===== config.mk =====
export PLATFORM = asap7
export DESIGN_NAME = mawg_sample_out
export DESIGN_NICKNAME = d
export VERILOG_FILES = /design/src/rtl/mawg_sample_out.sv
export SDC_FILE = /design/constraint.sdc
export NUM_CORES = 1
export LEC_CHECK = 0
export ABC_AREA = 0
export ABC_CLOCK_PERIOD_IN_PS = 810
export BUFFER_PORTS_ARGS = -buffer_cell BUFx2_ASAP7_75t_R
export CAP_MARGIN = 20
export CORE_ASPECT_RATIO = 0.6
export CORE_UTILIZATION = 25
export CORNER = BC
export DETAILED_ROUTE_END_ITERATION = 8
export PLACE_DENSITY = 0.47
export SLEW_MARGIN = 10
export SYNTH_ARGS = -nofsm -noshare
export SYNTH_HDL_FRONTEND = slang
export SYNTH_SLANG_ARGS = --single-unit

===== constraint.sdc =====
# times in ps, capacitances in fF
create_clock -name clk -period 810 [get_ports clk]
set_input_delay 81 -clock clk [delete_from_list [all_inputs] [get_ports clk]]
set_output_delay 81 -clock clk [all_outputs]
set_load 2 [all_outputs]

===== src/rtl/mawg_sample_out.sv =====
// Sample FIFO and rate-paced DAC replay stage behind mawg.
// Optional output scaling (gain/offset, one extra clock of latency) under `MAWG_SAMPLE_OUT_SCALE_EN.
module mawg_sample_out #(
    parameter int WAVE_WIDTH = 16,
    parameter int FIFO_DEPTH = 4,
    parameter int DIV_WIDTH  = 16
) (
    input  logic                   clk,
    input  logic                   reset,
    input  logic                   enable,
    input  logic                   src_busy,
    input  logic                   wave_valid,
    input  logic [WAVE_WIDTH-1:0]  wave_out,
    input  logic [DIV_WIDTH-1:0]   rate_div,
    input  logic [FIFO_DEPTH:0]    prime_level,
    input  logic                   clear_flags,
`ifdef MAWG_SAMPLE_OUT_SCALE_EN
    input  logic signed [15:0]     gain,
    input  logic signed [WAVE_WIDTH-1:0] offset,
`endif
    output logic [WAVE_WIDTH-1:0]  dac_data,
    output logic                   dac_strobe,
    output logic [FIFO_DEPTH:0]    fifo_level,
    output logic                   playing,
    output logic                   done,
    output logic                   overflow,
    output logic                   underrun,
    output logic [1:0]             state_dbg
);

    localparam int ENTRIES = 2 ** FIFO_DEPTH;
    localparam logic [FIFO_DEPTH:0]   FULL_LEVEL = (FIFO_DEPTH + 1)'(ENTRIES);
    localparam logic [FIFO_DEPTH:0]   LVL_ONE    = (FIFO_DEPTH + 1)'(1);
    localparam logic [FIFO_DEPTH-1:0] PTR_ONE    = FIFO_DEPTH'(1);
    localparam logic [DIV_WIDTH-1:0]  CNT_ONE    = DIV_WIDTH'(1);

    typedef enum logic [1:0] {S_IDLE = 2'd0, S_PRIME = 2'd1, S_PLAY = 2'd2} state_t;

    state_t                 state;
    logic [WAVE_WIDTH-1:0]  mem [ENTRIES];
    logic [FIFO_DEPTH-1:0]  wr_ptr, rd_ptr;
    logic [DIV_WIDTH-1:0]   count, div_q;
    logic [WAVE_WIDTH-1:0]  sample_q;
    logic                   sample_stb;

    logic fifo_empty, fifo_full, tick, do_pop, push_req, do_push;
    logic ovf_event, urun_event, start_play;
    logic [FIFO_DEPTH:0] prime_eff;

    // wave_valid is a one-way strobe with no ready: a sample offered while the
    // FIFO is full (and nothing leaves that cycle) is dropped and flagged.
    always_comb begin
        fifo_empty = (fifo_level == '0);
        fifo_full  = (fifo_level == FULL_LEVEL);
        tick       = enable && (state == S_PLAY) && (count == div_q);
        do_pop     = tick && !fifo_empty;
        push_req   = enable && wave_valid && (state != S_IDLE);
        do_push    = push_req && (!fifo_full || do_pop);
        ovf_event  = push_req && fifo_full && !do_pop;
        urun_event = tick && fifo_empty && src_busy;
        prime_eff  = (prime_level == '0) ? LVL_ONE : prime_level;
        start_play = (fifo_level >= prime_eff) || (!fifo_empty && !src_busy);
    end

    assign playing   = (state == S_PLAY);
    assign state_dbg = state;

    always_ff @(posedge clk) begin
        if (do_push) mem[wr_ptr] <= wave_out;
    end

    always_ff @(posedge clk) begin
        if (!reset) begin
            state      <= S_IDLE;
            wr_ptr     <= '0;
            rd_ptr     <= '0;
            fifo_level <= '0;
            count      <= '0;
            div_q      <= '0;
            sample_q   <= '0;
            sample_stb <= 1'b0;
            done       <= 1'b0;
            overflow   <= 1'b0;
            underrun   <= 1'b0;
        end else begin
            sample_stb <= 1'b0;
            done       <= 1'b0;
            if (!enable) begin
                state      <= S_IDLE;
                wr_ptr     <= '0;
                rd_ptr     <= '0;
                fifo_level <= '0;
                count      <= '0;
            end else begin
                if (do_push) wr_ptr <= wr_ptr + PTR_ONE;
                if (do_pop)  rd_ptr <= rd_ptr + PTR_ONE;
                case ({do_push, do_pop})
                    2'b10:   fifo_level <= fifo_level + LVL_ONE;
                    2'b01:   fifo_level <= fifo_level - LVL_ONE;
                    default: fifo_level <= fifo_level;
                endcase
                case (state)
                    S_IDLE: state <= S_PRIME;
                    S_PRIME: begin
                        if (start_play) begin
                            state <= S_PLAY;
                            count <= '0;
                            div_q <= rate_div;
                        end
                    end
                    S_PLAY: begin
                        // The period is latched at each wrap so rate_div edits never cut a period short.
                        if (tick) begin
                            count <= '0;
                            div_q <= rate_div;
                            if (!fifo_empty) begin
                                sample_q   <= mem[rd_ptr];
                                sample_stb <= 1'b1;
                            end else if (src_busy) begin
                                sample_stb <= 1'b1;
                            end else begin
                                state <= S_PRIME;
                                done  <= 1'b1;
                            end
                        end else begin
                            count <= count + CNT_ONE;
                        end
                    end
                    default: state <= S_IDLE;
                endcase
            end
            if (ovf_event)        overflow <= 1'b1;
            else if (clear_flags) overflow <= 1'b0;
            if (urun_event)       underrun <= 1'b1;
            else if (clear_flags) underrun <= 1'b0;
        end
    end

`ifdef MAWG_SAMPLE_OUT_SCALE_EN
    localparam int PW = WAVE_WIDTH + 16;
    localparam logic signed [PW:0] SAT_MAX = {{(PW - WAVE_WIDTH + 2){1'b0}}, {(WAVE_WIDTH - 1){1'b1}}};
    localparam logic signed [PW:0] SAT_MIN = {{(PW - WAVE_WIDTH + 2){1'b1}}, {(WAVE_WIDTH - 1){1'b0}}};

    logic signed [PW-1:0] prod, prod_sh;
    logic signed [PW:0]   sum;

    // Q2.14 gain: full-width signed product, arithmetic shift back, then offset.
    always_comb begin
        prod    = $signed({{16{sample_q[WAVE_WIDTH-1]}}, sample_q})
                * $signed({{WAVE_WIDTH{gain[15]}}, gain});
        prod_sh = prod >>> 14;
        sum     = $signed({prod_sh[PW-1], prod_sh})
                + $signed({{(PW + 1 - WAVE_WIDTH){offset[WAVE_WIDTH-1]}}, offset});
    end

    always_ff @(posedge clk) begin
        if (!reset) begin
            dac_data   <= '0;
            dac_strobe <= 1'b0;
        end else begin
            dac_strobe <= sample_stb;
            if (sample_stb) begin
                if (sum > SAT_MAX)      dac_data <= SAT_MAX[WAVE_WIDTH-1:0];
                else if (sum < SAT_MIN) dac_data <= SAT_MIN[WAVE_WIDTH-1:0];
                else                    dac_data <= sum[WAVE_WIDTH-1:0];
            end
        end
    end
`else
    assign dac_data   = sample_q;
    assign dac_strobe = sample_stb;
`endif

endmodule

# Yosys cells after proc, flatten, opt, wreduce, memory -nomap -nowiden
# Memories as Yosys holds them, arrays and structs flattened. A register that Yosys moved wholly into a read port is not among the register bits.
# Index checks and enable logic that the tools add are counted.
[totals] regBits=51 mem_bits_rw=256 out_inout_bits=28 mem_count=1
[op_classes] addsub=5 n_lt_le_gt_ge=1 n_eq_ne=10 mux=21 n_bitwise=1 reduce_logical=33
[memory_table] name="mem" depth=16 width=16 read_ports=1 rd_ports_with_merged_regs=1 wr=1 line_no="40" source="logic [WAVE_WIDTH-1:0] mem [ENTRIES];"
[op_table] operator="two-way mux 16 bit" n=4
[op_table] operator="one-hot mux 16 bit (2 select lines)" n=2
[op_table] operator="adder 16 x 1 -> 16 bit, second input constant" n=1
[op_table] operator="equality test 16 bit" n=1
[op_table] operator="AND reduction 4 bit" n=4
[op_table] operator="logical AND 1 bit" n=11
[op_table] operator="logical NOT 5 bit" n=2
[op_table] operator="one-hot mux 5 bit (2 select lines)" n=1
[op_table] operator="nonzero test 2 bit" n=5
[op_table] operator="adder 4 x 1 -> 4 bit, second input constant" n=2
[op_table] operator="two-way mux 1 bit" n=8
[op_table] operator="two-way mux 2 bit" n=4
[op_table] operator="one-hot mux 2 bit (3 select lines)" n=1
[op_table] operator="adder 5 x 1 -> 5 bit, second input constant" n=1
[op_table] operator="equality test 5 bit, second input constant" n=1
[op_table] operator="greater-or-equal comparator 5 bit" n=1
[op_table] operator="logical NOT 1 bit" n=5
[op_table] operator="two-way mux 5 bit" n=1
[op_table] operator="AND reduction 5 bit" n=1
[op_table] operator="subtractor 5 x 1 -> 5 bit, second input constant" n=1
[op_table] operator="equality test 2 x 1 -> 1 bit, second input constant" n=2
[op_table] operator="equality test 2 bit, second input constant" n=2
[op_table] operator="!= test 2 x 1 -> 1 bit, second input constant" n=2
[op_table] operator="!= test 2 bit, second input constant" n=2
[op_table] operator="other kinds (4)" n=6

# Logic depth before layout (Yosys ltp)
# Gate-level depths: netlist (run 1).
[depth] depth_word=8 depth_mapped=11 mapped_depth_nobuf=10

# Worst setup path after synthesis (run 1)
# No wires, ideal clock.
[synth_path] kind="input-to-reg" startpoint="in enable" endpoint="reg fifo_level[4]" t_arrival_ps=271.1 required_time_ps=794.9 slack_ps=523.8 path_stages=10 n_path_buf=0 path_cell_list="INVx1 -> OR4x1 -> NOR2x1 -> AND5x2 -> FAx1 -> AND3x1 -> AND5x1 -> AO21x1 -> AND4x1 -> AO21x1"
[synth_via] elab_chain_cells=7 elab_cells_between_ends=12 classes_between="eq/ne (2); mux (1); reduce/logical (9)"
[synth_lines] element="start, declared" line_no="10" source="input logic enable,"
[synth_lines] element="logical AND 1 bit (2 in a row)" line_no="55" source="tick = enable && (state == S_PLAY) && (count == div_q);"
[synth_lines] element="logical AND 1 bit" line_no="56" source="do_pop = tick && !fifo_empty;"
[synth_lines] element="logical OR 1 bit" line_no="58" source="do_push = push_req && (!fifo_full || do_pop);"
[synth_lines] element="logical AND 1 bit" line_no="58"
[synth_lines] element="equality test 2 x 1 -> 1 bit or equality test 2 bit (tied branches)" line_no="97" source="case ({do_push, do_pop})"
[synth_lines] element="one-hot mux 5 bit (2 select lines) or nonzero test 2 bit (tied branches)"
[synth_lines] element="end signal, assigned" line_no="98" source="2'b10: fifo_level <= fifo_level + LVL_ONE;"
[synth_lines] element="end signal, assigned" line_no="99" source="2'b01: fifo_level <= fifo_level - LVL_ONE;"
[synth_lines] element="end signal, assigned" line_no="100" source="default: fifo_level <= fifo_level;"
[synth_lines] element="end, declared" line_no="23" source="output logic [FIFO_DEPTH:0] fifo_level,"
# Parallel ways exist; a longest one is shown, timed or not.
# A chain may end at the register's enable or synchronous reset.

# Worst setup path after layout (run 1)
[layout_path] startpoint="reg count[6]" endpoint="mem mem[7][6]"
[layout_via] elab_chain_cells=7
[layout_lines] element="start, declared" line_no="42" source="logic [DIV_WIDTH-1:0] count, div_q;"
[layout_lines] element="start signal, assigned" line_no="126" source="count <= count + CNT_ONE;"
[layout_lines] element="equality test 16 bit" line_no="55"
[layout_lines] element="logical AND 1 bit" line_no="55"
[layout_lines] element="logical AND 1 bit" line_no="56"
[layout_lines] element="logical OR 1 bit" line_no="58"
[layout_lines] element="logical AND 1 bit" line_no="58"
[layout_lines] element="two-way mux 1 bit" line_no="69" source="if (do_push) mem[wr_ptr] <= wave_out;"
[layout_lines] element="two-way mux 1 bit (implied by the code)" line_no="69"
[layout_lines] element="end, declared" line_no="40"
# Every way passes these cells.

==> summary.txt, run 1 <==
SYNTHESIS
---------------------------------------------------------------------------
Compound-Gate Fraction of Synth Area .........................        21.4%
Adder-cell share of the synthesized area .....................      0.0894%
Cells after synthesis ........................................         1791
Combinational family with the most area after synthesis ...... simple AND/OR/NAND/NOR gates
Share of synthesized area occupied by flip-flops and latches .        41.2%
Syn nets .....................................................         1835
Post-synthesis xor/xnor area fraction ........................        2.96%
Distinct cells, synth ........................................           36
Total number of yosys warnings ...............................            1
Number of flip-flops and latches in the synthesized netlist ..          323
Average footprint of a synthesized cell ......................    0.128 um2
Post-synthesis simple-gate area fraction .....................        25.7%
Area of the mapped netlist ...................................      228 um2

FINAL LAYOUT
---------------------------------------------------------------------------
Fraction of final layout cells sized beyond drive strength 1 .        30.0%
Sequential cell area .........................................     94.2 um2
Relative area change from synthesis to final layout ..........        4.06%
N_diodes .....................................................            0
Layout Nets ..................................................         1793
Fill cell count ..............................................         3805
Most frequent cells in the layout ............................ DFFHQNx1_ASAP7_75t_R (321), NAND2x1_ASAP7_75t_R (277), INVx1_ASAP7_75t_R (162)
Area of the multi-input gates ................................      114 um2
Most common cell after layout, fill and taps aside ........... DFFHQNx1_ASAP7_75t_R

ROUTE
---------------------------------------------------------------------------
Count of unresolved DRC violations after routing .............            0
DR vias ......................................................        15600
Count of TritonRoute iterations in the first routing pass ....            4
Initial drt markers ..........................................          340
Total detailed-routing wirelength ............................      5.82 mm
M2 WL ........................................................      2.92 mm
Drt wl/cell ..................................................      2.95 um
Routed M3 length .............................................      2.25 mm
Routed via count divided by cell count .......................         7.89
Wire length on M4 ............................................       517 um
Post-detailed-route count of antenna-violating nets ..........            0
Highest routed metal layer ...................................           M5

POWER AND IR DROP
---------------------------------------------------------------------------
Max rail drop VDD ............................................    0.00170 V
Leakage ......................................................     0.168 uW
Pwr Total ....................................................      1200 uW
PD cells .....................................................  5060 mW/mm2

CLOCK NETWORK
---------------------------------------------------------------------------
Post-cts gate resize count ...................................            0
Count of buffers added by post-CTS timing repair for setup ...            0
TritonCTS clock tree .........................................         done
Maximum level of the CTS H-tree ..............................            1
Clock Pin Slew Worst Setup and Hold Paths ....................        22 ps
Number of buffers added by the clock tree synthesis step .....           17
CTS root buffer .............................................. BUFx8_ASAP7_75t_R
TritonCTS sink count .........................................          323
Cts-stage hold buffer count ..................................            0
Maximum number of buffers from clock root to sink ............            3
Worst skew pair latency ......................................        70 ps

WORST SETUP PATH
---------------------------------------------------------------------------
Critical path fanouts, max ...................................           18
WP buf/inv ...................................................            0
Type of element capturing the critical path ..................     register
Data arrival at the endpoint of the critical path ............       447 ps
Worst-path cell chain ........................................ XOR2x2 -> OR4x1 -> OR4x1 -> OAI21x1 -> AND4x1 -> NAND2x1 -> AO21x1
Slowest CP cell .............................................. AND4x1_ASAP7_75t_R
Setup CP Type ................................................   reg -> reg
Worst endpoint required time .................................       872 ps
Family with the most delay on the worst path ................. simple AND/OR/NAND/NOR gates
Category of the worst setup path launch point ................     register
Slowest cell delay on critical path ..........................        76 ps
Most common cell type on the critical path ................... OR4x1_ASAP7_75t_R

DIE
---------------------------------------------------------------------------
Boundary Pins ................................................           71
Die height ...................................................      25.4 um
Core footprint ...............................................      905 um2
Total die area ...............................................  0.00104 mm2
Width of the die .............................................      41.0 um
Core Rows ....................................................           86
Effective utilization at floorplan ...........................        25.2%

STATUS
---------------------------------------------------------------------------
Status ....................................................... finished, final reports clean

GRT
---------------------------------------------------------------------------
First-pass GRT wire length ...................................      8.28 mm
Vias in the first global route ...............................        13100
GRT overflow .................................................            0
Largest net degree at the start of global routing ............          109
Tot GR Track Use .............................................        6.50%

STA
---------------------------------------------------------------------------
Setup violations, final ......................................            0
Highest Clock Rate ...........................................     2600 MHz
Slew of the pin with the lowest slew margin ..................       236 ps
Final worst-path cycle share .................................        47.5%
Max Transition Viols Final ...................................            0
RSZ-0062 raised after global routing .........................        false
Setup total negative slack ...................................         0 ps
Minimum clock period .........................................       385 ps
Count of endpoints failing hold in the final timing report ...            0
Layout Skew ..................................................      9.60 ps
Rel. slew slack ..............................................        26.1%

PLACED DESIGN
---------------------------------------------------------------------------
Number of I/O port buffers ...................................           70
DP Wirelength ................................................      3.65 mm
Placer congestion estimate ...................................        0.541

FLOW RUN
---------------------------------------------------------------------------
Max-cap violations ...........................................            0

MIN PATH
---------------------------------------------------------------------------
Worst hold path type .........................................    in -> reg

-- worst min-delay path, cell delays in order --
cell and delay [ps]:
BUFx2_ASAP7_75t_R 12, OAI22x1_ASAP7_75t_R 6, AND2x2_ASAP7_75t_R 13
-- power by group --
part           leakage, uW  switching [uW]  total, uW  internal, uW
logic                0.116            51.4        124          72.3
clock network      0.00625             224        431           207
registers           0.0450            19.0        649           629
-- synth_stat cells, drive strengths merged --
master	n	area share [%]
AO32	1	0.051
OA211	161	8.2
OR5	8	0.41
AOI21	1	0.051
NAND2	277	11
NOR2	122	4.7
OAI22	1	0.064
XOR2	19	1.3
INV	162	3.1
NOR3	1	0.070
FA	1	0.089
BUF	152	5.6
OR4	14	0.63
AO31	1	0.10
OR2	9	0.34
AND3	75	3.0
DFFHQN	323	41
AND5	8	0.79
AO22	3	0.17
AO222	1	0.077
OR3	85	3.3
OA21	120	5.4
AO221	2	0.13
AND4	14	0.63
AND2	34	1.3
XNOR2	23	1.6
AO21	148	5.9
OAI21	25	1.3
-- per-layer routing --
metal  up-vias  track usage, %
M1        5884               -
M2        8821            18.5
M3         764            10.4
M4         106            2.23
M5           0           0.848
M6           0               0
M7           -               0
-- cell families (layout without fill, tap and decap cells) --
logic type,Yosys count,count (layout)
simple gates,647,647
compound gates,464,464
flops,323,323
buf+inv,314,282
xor+xnor,42,42
fa+ha+maj,1,1
-- worst paths after layout --
path / from / end / slack [ps] / cells after the start
setup / recovery: count[6] / mem[7][6] / 425 / 7
setup reg to reg: count[6] / mem[7][6] / 425 / 7
hold reg to reg: mem[9][14] / mem[9][14] / 35 / 1
hold / removal: clear_flags / overflow / 29 / 3
-- state kept, by name, indices dropped and copies added, names as in the netlist --
signal,count
mem,256
count,16
dac_data,16
div_q,16
fifo_level,5
rd_ptr,4
wr_ptr,4
state_dbg,2
dac_strobe,1
done,1
overflow,1
underrun,1
-- metrics by stage --
| stage | util [%] | hold WS (ps) | instances | instance area (um2) | setup WS (ps) |
|---|---|---|---|---|---|
| 5_1_grt | 26.3 | 25.6 | 1975 | 238 | 410 |
| 3_5_place_dp | 25.3 | 35.2 | 1935 | 229 | 406 |
| 3_3_place_gp | 25.2 | 34.9 | 1931 | 228 | 409 |
| 6_report | 26.3 | 29.4 | 1975 | 238 | 425 |
| 2_1_floorplan | - | 34.1 | 1791 | 228 | 524 |
| 4_1_cts | 26.0 | 25.7 | 1964 | 235 | 424 |
-- final cells by class --
type	instances	share of cell area (%)
clock buffer	22	2.45
clock inverter	7	0.276
inverter	162	2.98
multi-input combinational	1154	48.1
sequential	323	39.7
tap	216	2.65
timing repair buffer	91	3.84
Note: power is estimated with default switching activity, not from simulation.
==> run 2: changes to the inputs <==
--- a/config.mk
+++ b/config.mk
@@ -6,7 +6,7 @@
 export NUM_CORES = 1
 export LEC_CHECK = 0
 export ABC_AREA = 0
-export ABC_CLOCK_PERIOD_IN_PS = 810
+export ABC_CLOCK_PERIOD_IN_PS = 400
 export BUFFER_PORTS_ARGS = -buffer_cell BUFx2_ASAP7_75t_R
 export CAP_MARGIN = 20
 export CORE_ASPECT_RATIO = 0.6
==> constraint.sdc (replaced) <==
# times in ps, capacitances in fF
create_clock -name clk -period 400 [get_ports clk]
set_input_delay 40 -clock clk [delete_from_list [all_inputs] [get_ports clk]]
set_output_delay 40 -clock clk [all_outputs]
set_load 2 [all_outputs]
==> run 2 against run 1 <==
  * Clock-buffer cell count rose by 3
  * Global-route usage is essentially flat
  * Register-to-register slack lost 360 ps
  * Worst setup slack lost 360 ps
  * First-iteration DRC count rose by 0.29%
  * Combinational power increased by 110%
  * Utilization grew 0.44 points
  * Clock power up 120%
  * Clock skew shrank 1.0 ps
  * Cell area rose by 1.7%
  * Worst hold slack lost 25 ps
  * Critical path type unchanged
  * Fmax is 15% higher
==> summary.txt, run 2 (synthesis gave the netlist of run 1 again) <==
CLOCK NETWORK
---------------------------------------------------------------------------
Count of buffers added by post-CTS timing repair for setup ...            0   unchanged
CTS root buffer .............................................. BUFx8_ASAP7_75t_R
TritonCTS clock tree .........................................         done
TritonCTS sink count .........................................          323   unchanged
Number of buffers added by the clock tree synthesis step .....           17   unchanged
Maximum level of the CTS H-tree ..............................            1   unchanged
Worst skew pair latency ......................................        70 ps   about the same
Post-cts gate resize count ...................................            0   unchanged
Clock Pin Slew Worst Setup and Hold Paths ....................        18 ps   -3 ps
Maximum number of buffers from clock root to sink ............            3   unchanged
Cts-stage hold buffer count ..................................           38   +38

STA
---------------------------------------------------------------------------
Count of endpoints failing hold in the final timing report ...            0   unchanged
Setup violations, final ......................................            0   unchanged
Final worst-path cycle share .................................        83.5%   +36 points
Setup total negative slack ...................................         0 ps   unchanged
Minimum clock period .........................................       334 ps   -50.8 ps
Max Transition Viols Final ...................................            0   unchanged
Worst slack on hold paths ....................................      4.47 ps   -24.9 ps
RSZ-0062 raised after global routing .........................        false
Rel. slew slack ..............................................        52.0%   +26 points
Highest Clock Rate ...........................................     2990 MHz   +15%
Layout Skew ..................................................      8.59 ps   -1.01 ps
Slew of the pin with the lowest slew margin ..................       154 ps   -82.8 ps

WORST SETUP PATH
---------------------------------------------------------------------------
Type of element capturing the critical path ..................     register
Category of the worst setup path launch point ................     register
Data arrival at the endpoint of the critical path ............       400 ps   -48 ps
Setup CP Type ................................................   reg -> reg
Worst endpoint required time .................................       465 ps   -407 ps
Critical path fanouts, max ...................................           32   +14

ROUTE
---------------------------------------------------------------------------
Count of TritonRoute iterations in the first routing pass ....            6   +2
Initial drt markers ..........................................          341   +0.29%
M2 WL ........................................................      2.93 mm   +0.21%
Wire length on M4 ............................................       415 um   -20%
Total detailed-routing wirelength ............................      5.77 mm   -0.81%
Routed via count divided by cell count .......................         7.76   -1.5%
DR vias ......................................................        15800   +1.4%
Routed M3 length .............................................      2.29 mm   +1.9%
Count of unresolved DRC violations after routing .............            0   unchanged
Drt wl/cell ..................................................      2.84 um   -3.6%
Highest routed metal layer ...................................           M5
Post-detailed-route count of antenna-violating nets ..........            0   unchanged

POWER AND IR DROP
---------------------------------------------------------------------------
PD cells ..................................................... 10400 mW/mm2   +110%
Max rail drop VDD ............................................    0.00432 V   +150%
Leakage ......................................................     0.169 uW   +0.62%

DIE
---------------------------------------------------------------------------
Core Rows ....................................................           86   unchanged
Total die area ...............................................  0.00104 mm2   unchanged
Boundary Pins ................................................           71   unchanged
Effective utilization at floorplan ...........................        25.2%   unchanged
Die height ...................................................      25.4 um   unchanged
Width of the die .............................................      41.0 um   unchanged
Core footprint ...............................................      905 um2   unchanged

FINAL LAYOUT
---------------------------------------------------------------------------
Most frequent cells in the layout ............................ DFFHQNx1_ASAP7_75t_R (321), NAND2x1_ASAP7_75t_R (277), INVx1_ASAP7_75t_R (162)
Layout Nets ..................................................         1851   +3.2%
Final instance area ..........................................      242 um2   +1.7%
Fraction of final layout cells sized beyond drive strength 1 .        32.2%   +2.2 points
Relative area change from synthesis to final layout ..........        5.82%
Largest Register .............................................          mem
Most common cell after layout, fill and taps aside ........... DFFHQNx1_ASAP7_75t_R
N_diodes .....................................................            0   unchanged
Fill cell count ..............................................         3936   +3.4%
Largest register FFs .........................................          256   unchanged

GRT
---------------------------------------------------------------------------
Vias in the first global route ...............................        13400   +2.3%
GRT overflow .................................................            0   unchanged
Tot GR Track Use .............................................        6.49%   -0.0072 points
First-pass GRT wire length ...................................      8.33 mm   +0.68%
Largest net degree at the start of global routing ............           53   -51%

PLACED DESIGN
---------------------------------------------------------------------------
Number of I/O port buffers ...................................           70   unchanged
DP Wirelength ................................................      3.76 mm   +2.9%
Post-place instance area .....................................      231 um2   +1.1%
Placer congestion estimate ...................................        0.554   +2.5%

STATUS
---------------------------------------------------------------------------
Status ....................................................... finished, final reports clean

MIN PATH
---------------------------------------------------------------------------
Worst hold path type .........................................    in -> reg

FLOW RUN
---------------------------------------------------------------------------
Max-cap violations ...........................................            0   unchanged

run 2: cell types whose count changed in the layout (fill, tap and decap cells not counted), moves of 3 or more:
cell / before / now
BUFx12f_ASAP7_75t_R: 5 / 0
BUFx10_ASAP7_75t_R: 3 / 0
BUFx3_ASAP7_75t_R: 4 / 29
BUFx24_ASAP7_75t_R: 0 / 3
BUFx6f_ASAP7_75t_R: 5 / 10
BUFx2_ASAP7_75t_R: 70 / 112
INVx3_ASAP7_75t_R: 4 / 1
BUFx12_ASAP7_75t_R: 5 / 1
run 2: routing by layer:
metal | GRT usage [%] | vias to the layer above
M1 | - | 5999
M5 | 0.887 | 0
M6 | 0 | 0
M7 | 0 | -
M3 | 10.7 | 765
M2 | 18.8 | 8914
M4 | 1.48 | 108
run 2: area by class of cell:
class	instances	area, um2	area share (%)
timing repair buffer	149	12.0	4.97
inverter	162	7.09	2.93
multi-input combinational	1154	114	47.3
tap	216	6.30	2.61
sequential	323	94.2	39.0
clock inverter	4	0.671	0.278
clock buffer	25	6.94	2.87
run 2: power by group:
group	switching [uW]	internal, uW	total [uW]	leakage [uW]
logic	103	153	256	0.116
clock network	452	499	951	0.00726
registers	39.3	1280	1310	0.0450
run 2: per-stage QoR:
step	cells	setup WS (ps)	total power, uW	util (%)
after floorplan	1791	122	1570	-
after global placement	1964	72.5	1600	25.5
after detailed placement	1964	73.8	1600	25.5
after CTS	2031	74.2	2540	26.7
after global routing	2033	55.4	2580	26.7
final	2033	65.9	2520	26.7
run 2: critical path, stage by stage, from the launching register on:
cell and delay, ps:
DFFHQNx1_ASAP7_75t_R 57, XOR2x2_ASAP7_75t_R 31, OR4x1_ASAP7_75t_R 29, OR4x1_ASAP7_75t_R 31, OAI21x1_ASAP7_75t_R 44, AND5x2_ASAP7_75t_R 76, NOR2x1_ASAP7_75t_R 18, AO21x1_ASAP7_75t_R 19
run 2: worst paths after layout:
| check | startpoint | endpoint | slack (ps) | depth (start not counted) |
|---|---|---|---|---|
| max | count[6] | mem[1][9] | 66 | 7 |
| min | wave_out[15] | mem[8][15] | 4 | 2 |
| max reg2reg | count[6] | mem[1][9] | 66 | 7 |
| min reg2reg | mem[9][7] | mem[9][7] | 35 | 1 |
==> run 3: changes to the inputs <==
--- a/config.mk
+++ b/config.mk
@@ -5,15 +5,15 @@
 export SDC_FILE = /design/constraint.sdc
 export NUM_CORES = 1
 export LEC_CHECK = 0
-export ABC_AREA = 0
-export ABC_CLOCK_PERIOD_IN_PS = 400
+export ABC_AREA = 1
+export ABC_CLOCK_PERIOD_IN_PS = 300
 export BUFFER_PORTS_ARGS = -buffer_cell BUFx2_ASAP7_75t_R
 export CAP_MARGIN = 20
 export CORE_ASPECT_RATIO = 0.6
 export CORE_UTILIZATION = 25
 export CORNER = BC
 export DETAILED_ROUTE_END_ITERATION = 8
-export PLACE_DENSITY = 0.47
+export PLACE_DENSITY = 0.49
 export SLEW_MARGIN = 10
 export SYNTH_ARGS = -nofsm -noshare
 export SYNTH_HDL_FRONTEND = slang
==> constraint.sdc (replaced) <==
# times in ps, capacitances in fF
create_clock -name clk -period 300 [get_ports clk]
set_input_delay 30 -clock clk [delete_from_list [all_inputs] [get_ports clk]]
set_output_delay 30 -clock clk [all_outputs]
set_load 2 [all_outputs]
==> run 3 against run 2 <==
  * Fmax increased by 16%
  * Critical endpoint is now mem[8][1]
  * Highest routed layer unchanged
  * Sequential cell count did not move
  * Sequential share of layout area fell by 1.7 points
  * Global-route usage up 0.28 points
  * Largest cell class unchanged
==> summary.txt, run 3 <==
STA
---------------------------------------------------------------------------------
Minimum clock period ...............................................       288 ps   -45.6 ps
Final worst-path cycle share .......................................        96.2%   +13 points
Setup slack of the critical path after layout ......................      11.5 ps   -54.4 ps
RSZ-0062 raised after global routing ...............................         true
Worst slack on hold paths ..........................................      4.05 ps   -0.423 ps
Slew of the pin with the lowest slew margin ........................       138 ps   -15.2 ps
Highest Clock Rate .................................................     3470 MHz   +16%
Count of endpoints failing hold in the final timing report .........            0   unchanged
Max Transition Viols Final .........................................            0   unchanged
Setup violations, final ............................................            0   unchanged
Layout Skew ........................................................      8.53 ps   -0.0655 ps
Rel. slew slack ....................................................        56.8%   +4.8 points

PLACED DESIGN
---------------------------------------------------------------------------------
Pre-CTS worst setup slack ..........................................      15.4 ps   -58.4 ps
Number of I/O port buffers .........................................           70   unchanged
Placer congestion estimate .........................................        0.559   +0.81%
DP Wirelength ......................................................      4.24 mm   +13%

WORST SETUP PATH
---------------------------------------------------------------------------------
Type of element capturing the critical path ........................     register
Slowest cell delay on critical path ................................        46 ps   -30 ps
Category of the worst setup path launch point ......................     register
Data arrival at the endpoint of the critical path ..................       341 ps   -59 ps
Family with the most delay on the worst path ....................... simple AND/OR/NAND/NOR gates
Critical path fanouts, max .........................................           25   -22%
Setup CP Type ......................................................   reg -> reg
Worst endpoint required time .......................................       352 ps   -113 ps
Slowest CP cell .................................................... DFFHQNx1_ASAP7_75t_R
Worst-path cell chain .............................................. XNOR2x2 -> NAND2x1 -> NOR2x1 -> NAND2x1 -> NOR2x1 -> NAND2x2 -> NAND2x2 -> NAND2x2 -> INVx4 -> AND3x4 -> BUFx6f -> AO21x1 -> OAI21x1
Most common cell type on the critical path ......................... NAND2x2_ASAP7_75t_R
WP buf/inv .........................................................            2   +2

POWER AND IR DROP
---------------------------------------------------------------------------------
Pwr Total ..........................................................      3360 uW   +33%
Net Sw Frac ........................................................        25.1%   +1.6 points
Max rail drop VDD ..................................................    0.00429 V   -0.75%
Net Sw Power .......................................................       845 uW   +42%
Combinational cell fraction of total power .........................        13.5%   +3.4 points
PD cells ........................................................... 13300 mW/mm2   +28%
Internal cell power ................................................      2520 uW   +31%
Leakage ............................................................     0.180 uW   +6.5%
Part of the total power dissipated in sequential elements ..........        50.9%   -1.2 points
Share of power burned in the clock network .........................        35.6%   -2.1 points

FINAL LAYOUT
---------------------------------------------------------------------------------
Relative area change from synthesis to final layout ................        10.3%
Fill cell count ....................................................         3962   +0.66%
Largest register FFs ...............................................          256   unchanged
Sequential cell area ...............................................     94.2 um2   about the same
Util after Layout ..................................................        27.9%   +1.2 points
N_diodes ...........................................................            0   unchanged
Most frequent cells in the layout .................................. DFFHQNx1_ASAP7_75t_R (322), AO21x1_ASAP7_75t_R (289), NAND2x1_ASAP7_75t_R (202)
Fraction of final layout cells sized beyond drive strength 1 .......        30.9%   -1.3 points
Area of the multi-input gates ......................................      117 um2   +2.6%
Most common cell after layout, fill and taps aside ................. DFFHQNx1_ASAP7_75t_R
Layout Nets ........................................................         1947   +5.2%
Largest Register ...................................................          mem

SYNTHESIS
---------------------------------------------------------------------------------
Leading cell type by number of instances after synthesis ........... DFFHQNx1_ASAP7_75t_R
Area of the mapped netlist .........................................      229 um2   +0.17%
Distinct cells, synth ..............................................           41   +14%
Cells after synthesis ..............................................         1770   -1.2%
Total number of yosys warnings .....................................            1   unchanged
Prevailing post-synth register cell ................................ DFFHQNx1_ASAP7_75t_R
Number of flip-flops and latches in the synthesized netlist ........          323   unchanged
Synth area leader .................................................. DFFHQNx1_ASAP7_75t_R
Synth top area share ...............................................        41.2%   -0.068 points
Syn nets ...........................................................         1814   -1.1%
Dominant cells by area after synthesis ............................. DFFHQNx1_ASAP7_75t_R (41%), AO21x1_ASAP7_75t_R (11%), OAI21x1_ASAP7_75t_R (8.6%), OA21x2_ASAP7_75t_R (8.6%), NAND2x1_ASAP7_75t_R (7.8%)
Leading cell types by count after synthesis ........................ DFFHQNx1_ASAP7_75t_R (323), AO21x1_ASAP7_75t_R (289), NAND2x1_ASAP7_75t_R (203)
Share of synthesized area occupied by flip-flops and latches .......        41.2%   -0.068 points
Average footprint of a synthesized cell ............................    0.129 um2   +1.4%
Fraction of synthesis flops using an asynchronous set or reset pin .           0%   unchanged

CLOCK NETWORK
---------------------------------------------------------------------------------
TritonCTS clock tree ...............................................         done
Number of buffers added by the clock tree synthesis step ...........           17   unchanged
CTS root buffer .................................................... BUFx8_ASAP7_75t_R
Maximum number of buffers from clock root to sink ..................            3   unchanged
Maximum level of the CTS H-tree ....................................            1   unchanged
Clock Pin Slew Worst Setup and Hold Paths ..........................        16 ps   -3 ps
Worst skew pair latency ............................................        71 ps   about the same
TritonCTS sink count ...............................................          323   unchanged

ROUTE
---------------------------------------------------------------------------------
M2 WL ..............................................................      3.00 mm   +2.5%
Drt wl/cell ........................................................      2.79 um   -1.6%
Wire length on M4 ..................................................       566 um   +36%
Count of TritonRoute iterations in the first routing pass ..........            4   -2
Initial drt markers ................................................          285   -16%
Post-detailed-route count of antenna-violating nets ................            0   unchanged
Routed via count divided by cell count .............................         7.70   -0.82%
DR vias ............................................................        16400   +3.8%
Routed M3 length ...................................................      2.28 mm   -0.65%
Total detailed-routing wirelength ..................................      5.94 mm   +3.0%
Count of unresolved DRC violations after routing ...................            0   unchanged

DIE
---------------------------------------------------------------------------------
Effective utilization at floorplan .................................        25.3%   +0.042 points
Core footprint .....................................................      905 um2   unchanged
Width of the die ...................................................      41.1 um   about the same
Core Rows ..........................................................           86   unchanged
Boundary Pins ......................................................           71   unchanged
Total die area .....................................................  0.00104 mm2   +0.16%
Die height .........................................................      25.4 um   about the same

GRT
---------------------------------------------------------------------------------
Largest net degree at the start of global routing ..................           67   +26%
Tot GR Track Use ...................................................        6.77%   +0.28 points
First-pass GRT wire length .........................................      8.77 mm   +5.2%
GRT overflow .......................................................            0   unchanged
Vias in the first global route .....................................        14400   +7.8%

STATUS
---------------------------------------------------------------------------------
Status ............................................................. finished, final reports clean

MIN PATH
---------------------------------------------------------------------------------
Worst hold path type ...............................................    in -> reg

FLOW RUN
---------------------------------------------------------------------------------
Max-cap violations .................................................            0   unchanged

-- run 3: logic make-up after synthesis --
| family | after synthesis | share of synthesized area [%] |
|---|---|---|
| AO/OA/AOI/OAI | 737 | 33.2 |
| XOR/XNOR | 35 | 2.45 |
| adder cells (fa/ha/maj) | 3 | 0.204 |
| buffers and inverters | 291 | 7.60 |
| flip-flops | 323 | 41.2 |
| AND/OR/NAND/NOR | 381 | 15.4 |
-- run 3: power by group through the flow --
stage / sequential, uW / clock, uW / combinational (uW)
finish: 1710 / 1200 / 455
global route: 1710 / 1260 / 479
CTS: 1710 / 1210 / 457
detailed placement: 1770 / 0 / 430
global placement: 1770 / 0 / 430
floorplan: 1770 / 0 / 340
-- run 3: tightest hold or removal path, cell delays in order --
cell and delay [ps]:
BUFx2_ASAP7_75t_R 10, BUFx2_ASAP7_75t_R 12, BUFx2_ASAP7_75t_R 13, OAI21x1_ASAP7_75t_R 11
NOR2x1_ASAP7_75t_R 8
-- run 3: layer usage --
| metal | GRT usage (%) | part of all wire (%) | vias to the layer above |
|---|---|---|---|
| M2 | 19.3 | 51 | 9345 |
| M3 | 10.8 | 38 | 784 |
| M1 | - | - | 6171 |
| M6 | 0 | 0 | 0 |
| M5 | 0.798 | 1.6 | 0 |
| M7 | 0 | 0 | - |
| M4 | 2.33 | 9.5 | 81 |
-- run 3: timing repair --
item | CTS | global route
hold buffers | 83 | 0
setup endpoints to repair | 0 | 52
setup buffers | 0 | 7
gates resized for setup | 0 | 3
hold endpoints to repair | 112 | 0
-- run 3: worst paths after layout --
check               start          to  slack, ps  cells after the start
max              count[2]   mem[8][1]         12                     13
min          rate_div[12]   div_q[12]          4                      5
max reg2reg      count[2]   mem[8][1]         12                     13
min reg2reg    mem[9][12]  mem[9][12]         43                      2
-- run 3: area by class of cell --
type / count / area share [%]
Clock inverter: 4 / 0.225
Inverter: 162 / 2.87
Multi-Input combinational cell: 1156 / 46.5
Timing Repair Buffer: 243 / 8.09
Sequential cell: 323 / 37.3
Tap cell: 216 / 2.50
Clock buffer: 23 / 2.51
-- run 3: stage by stage --
step	std cells	setup TNS (ps)	instance area, um2
final	2127	0	252
after global routing	2127	-0.116	252
after CTS	2120	0	252
after detailed placement	2010	0	239
after global placement	2010	0	239
after floorplan	1770	0	229
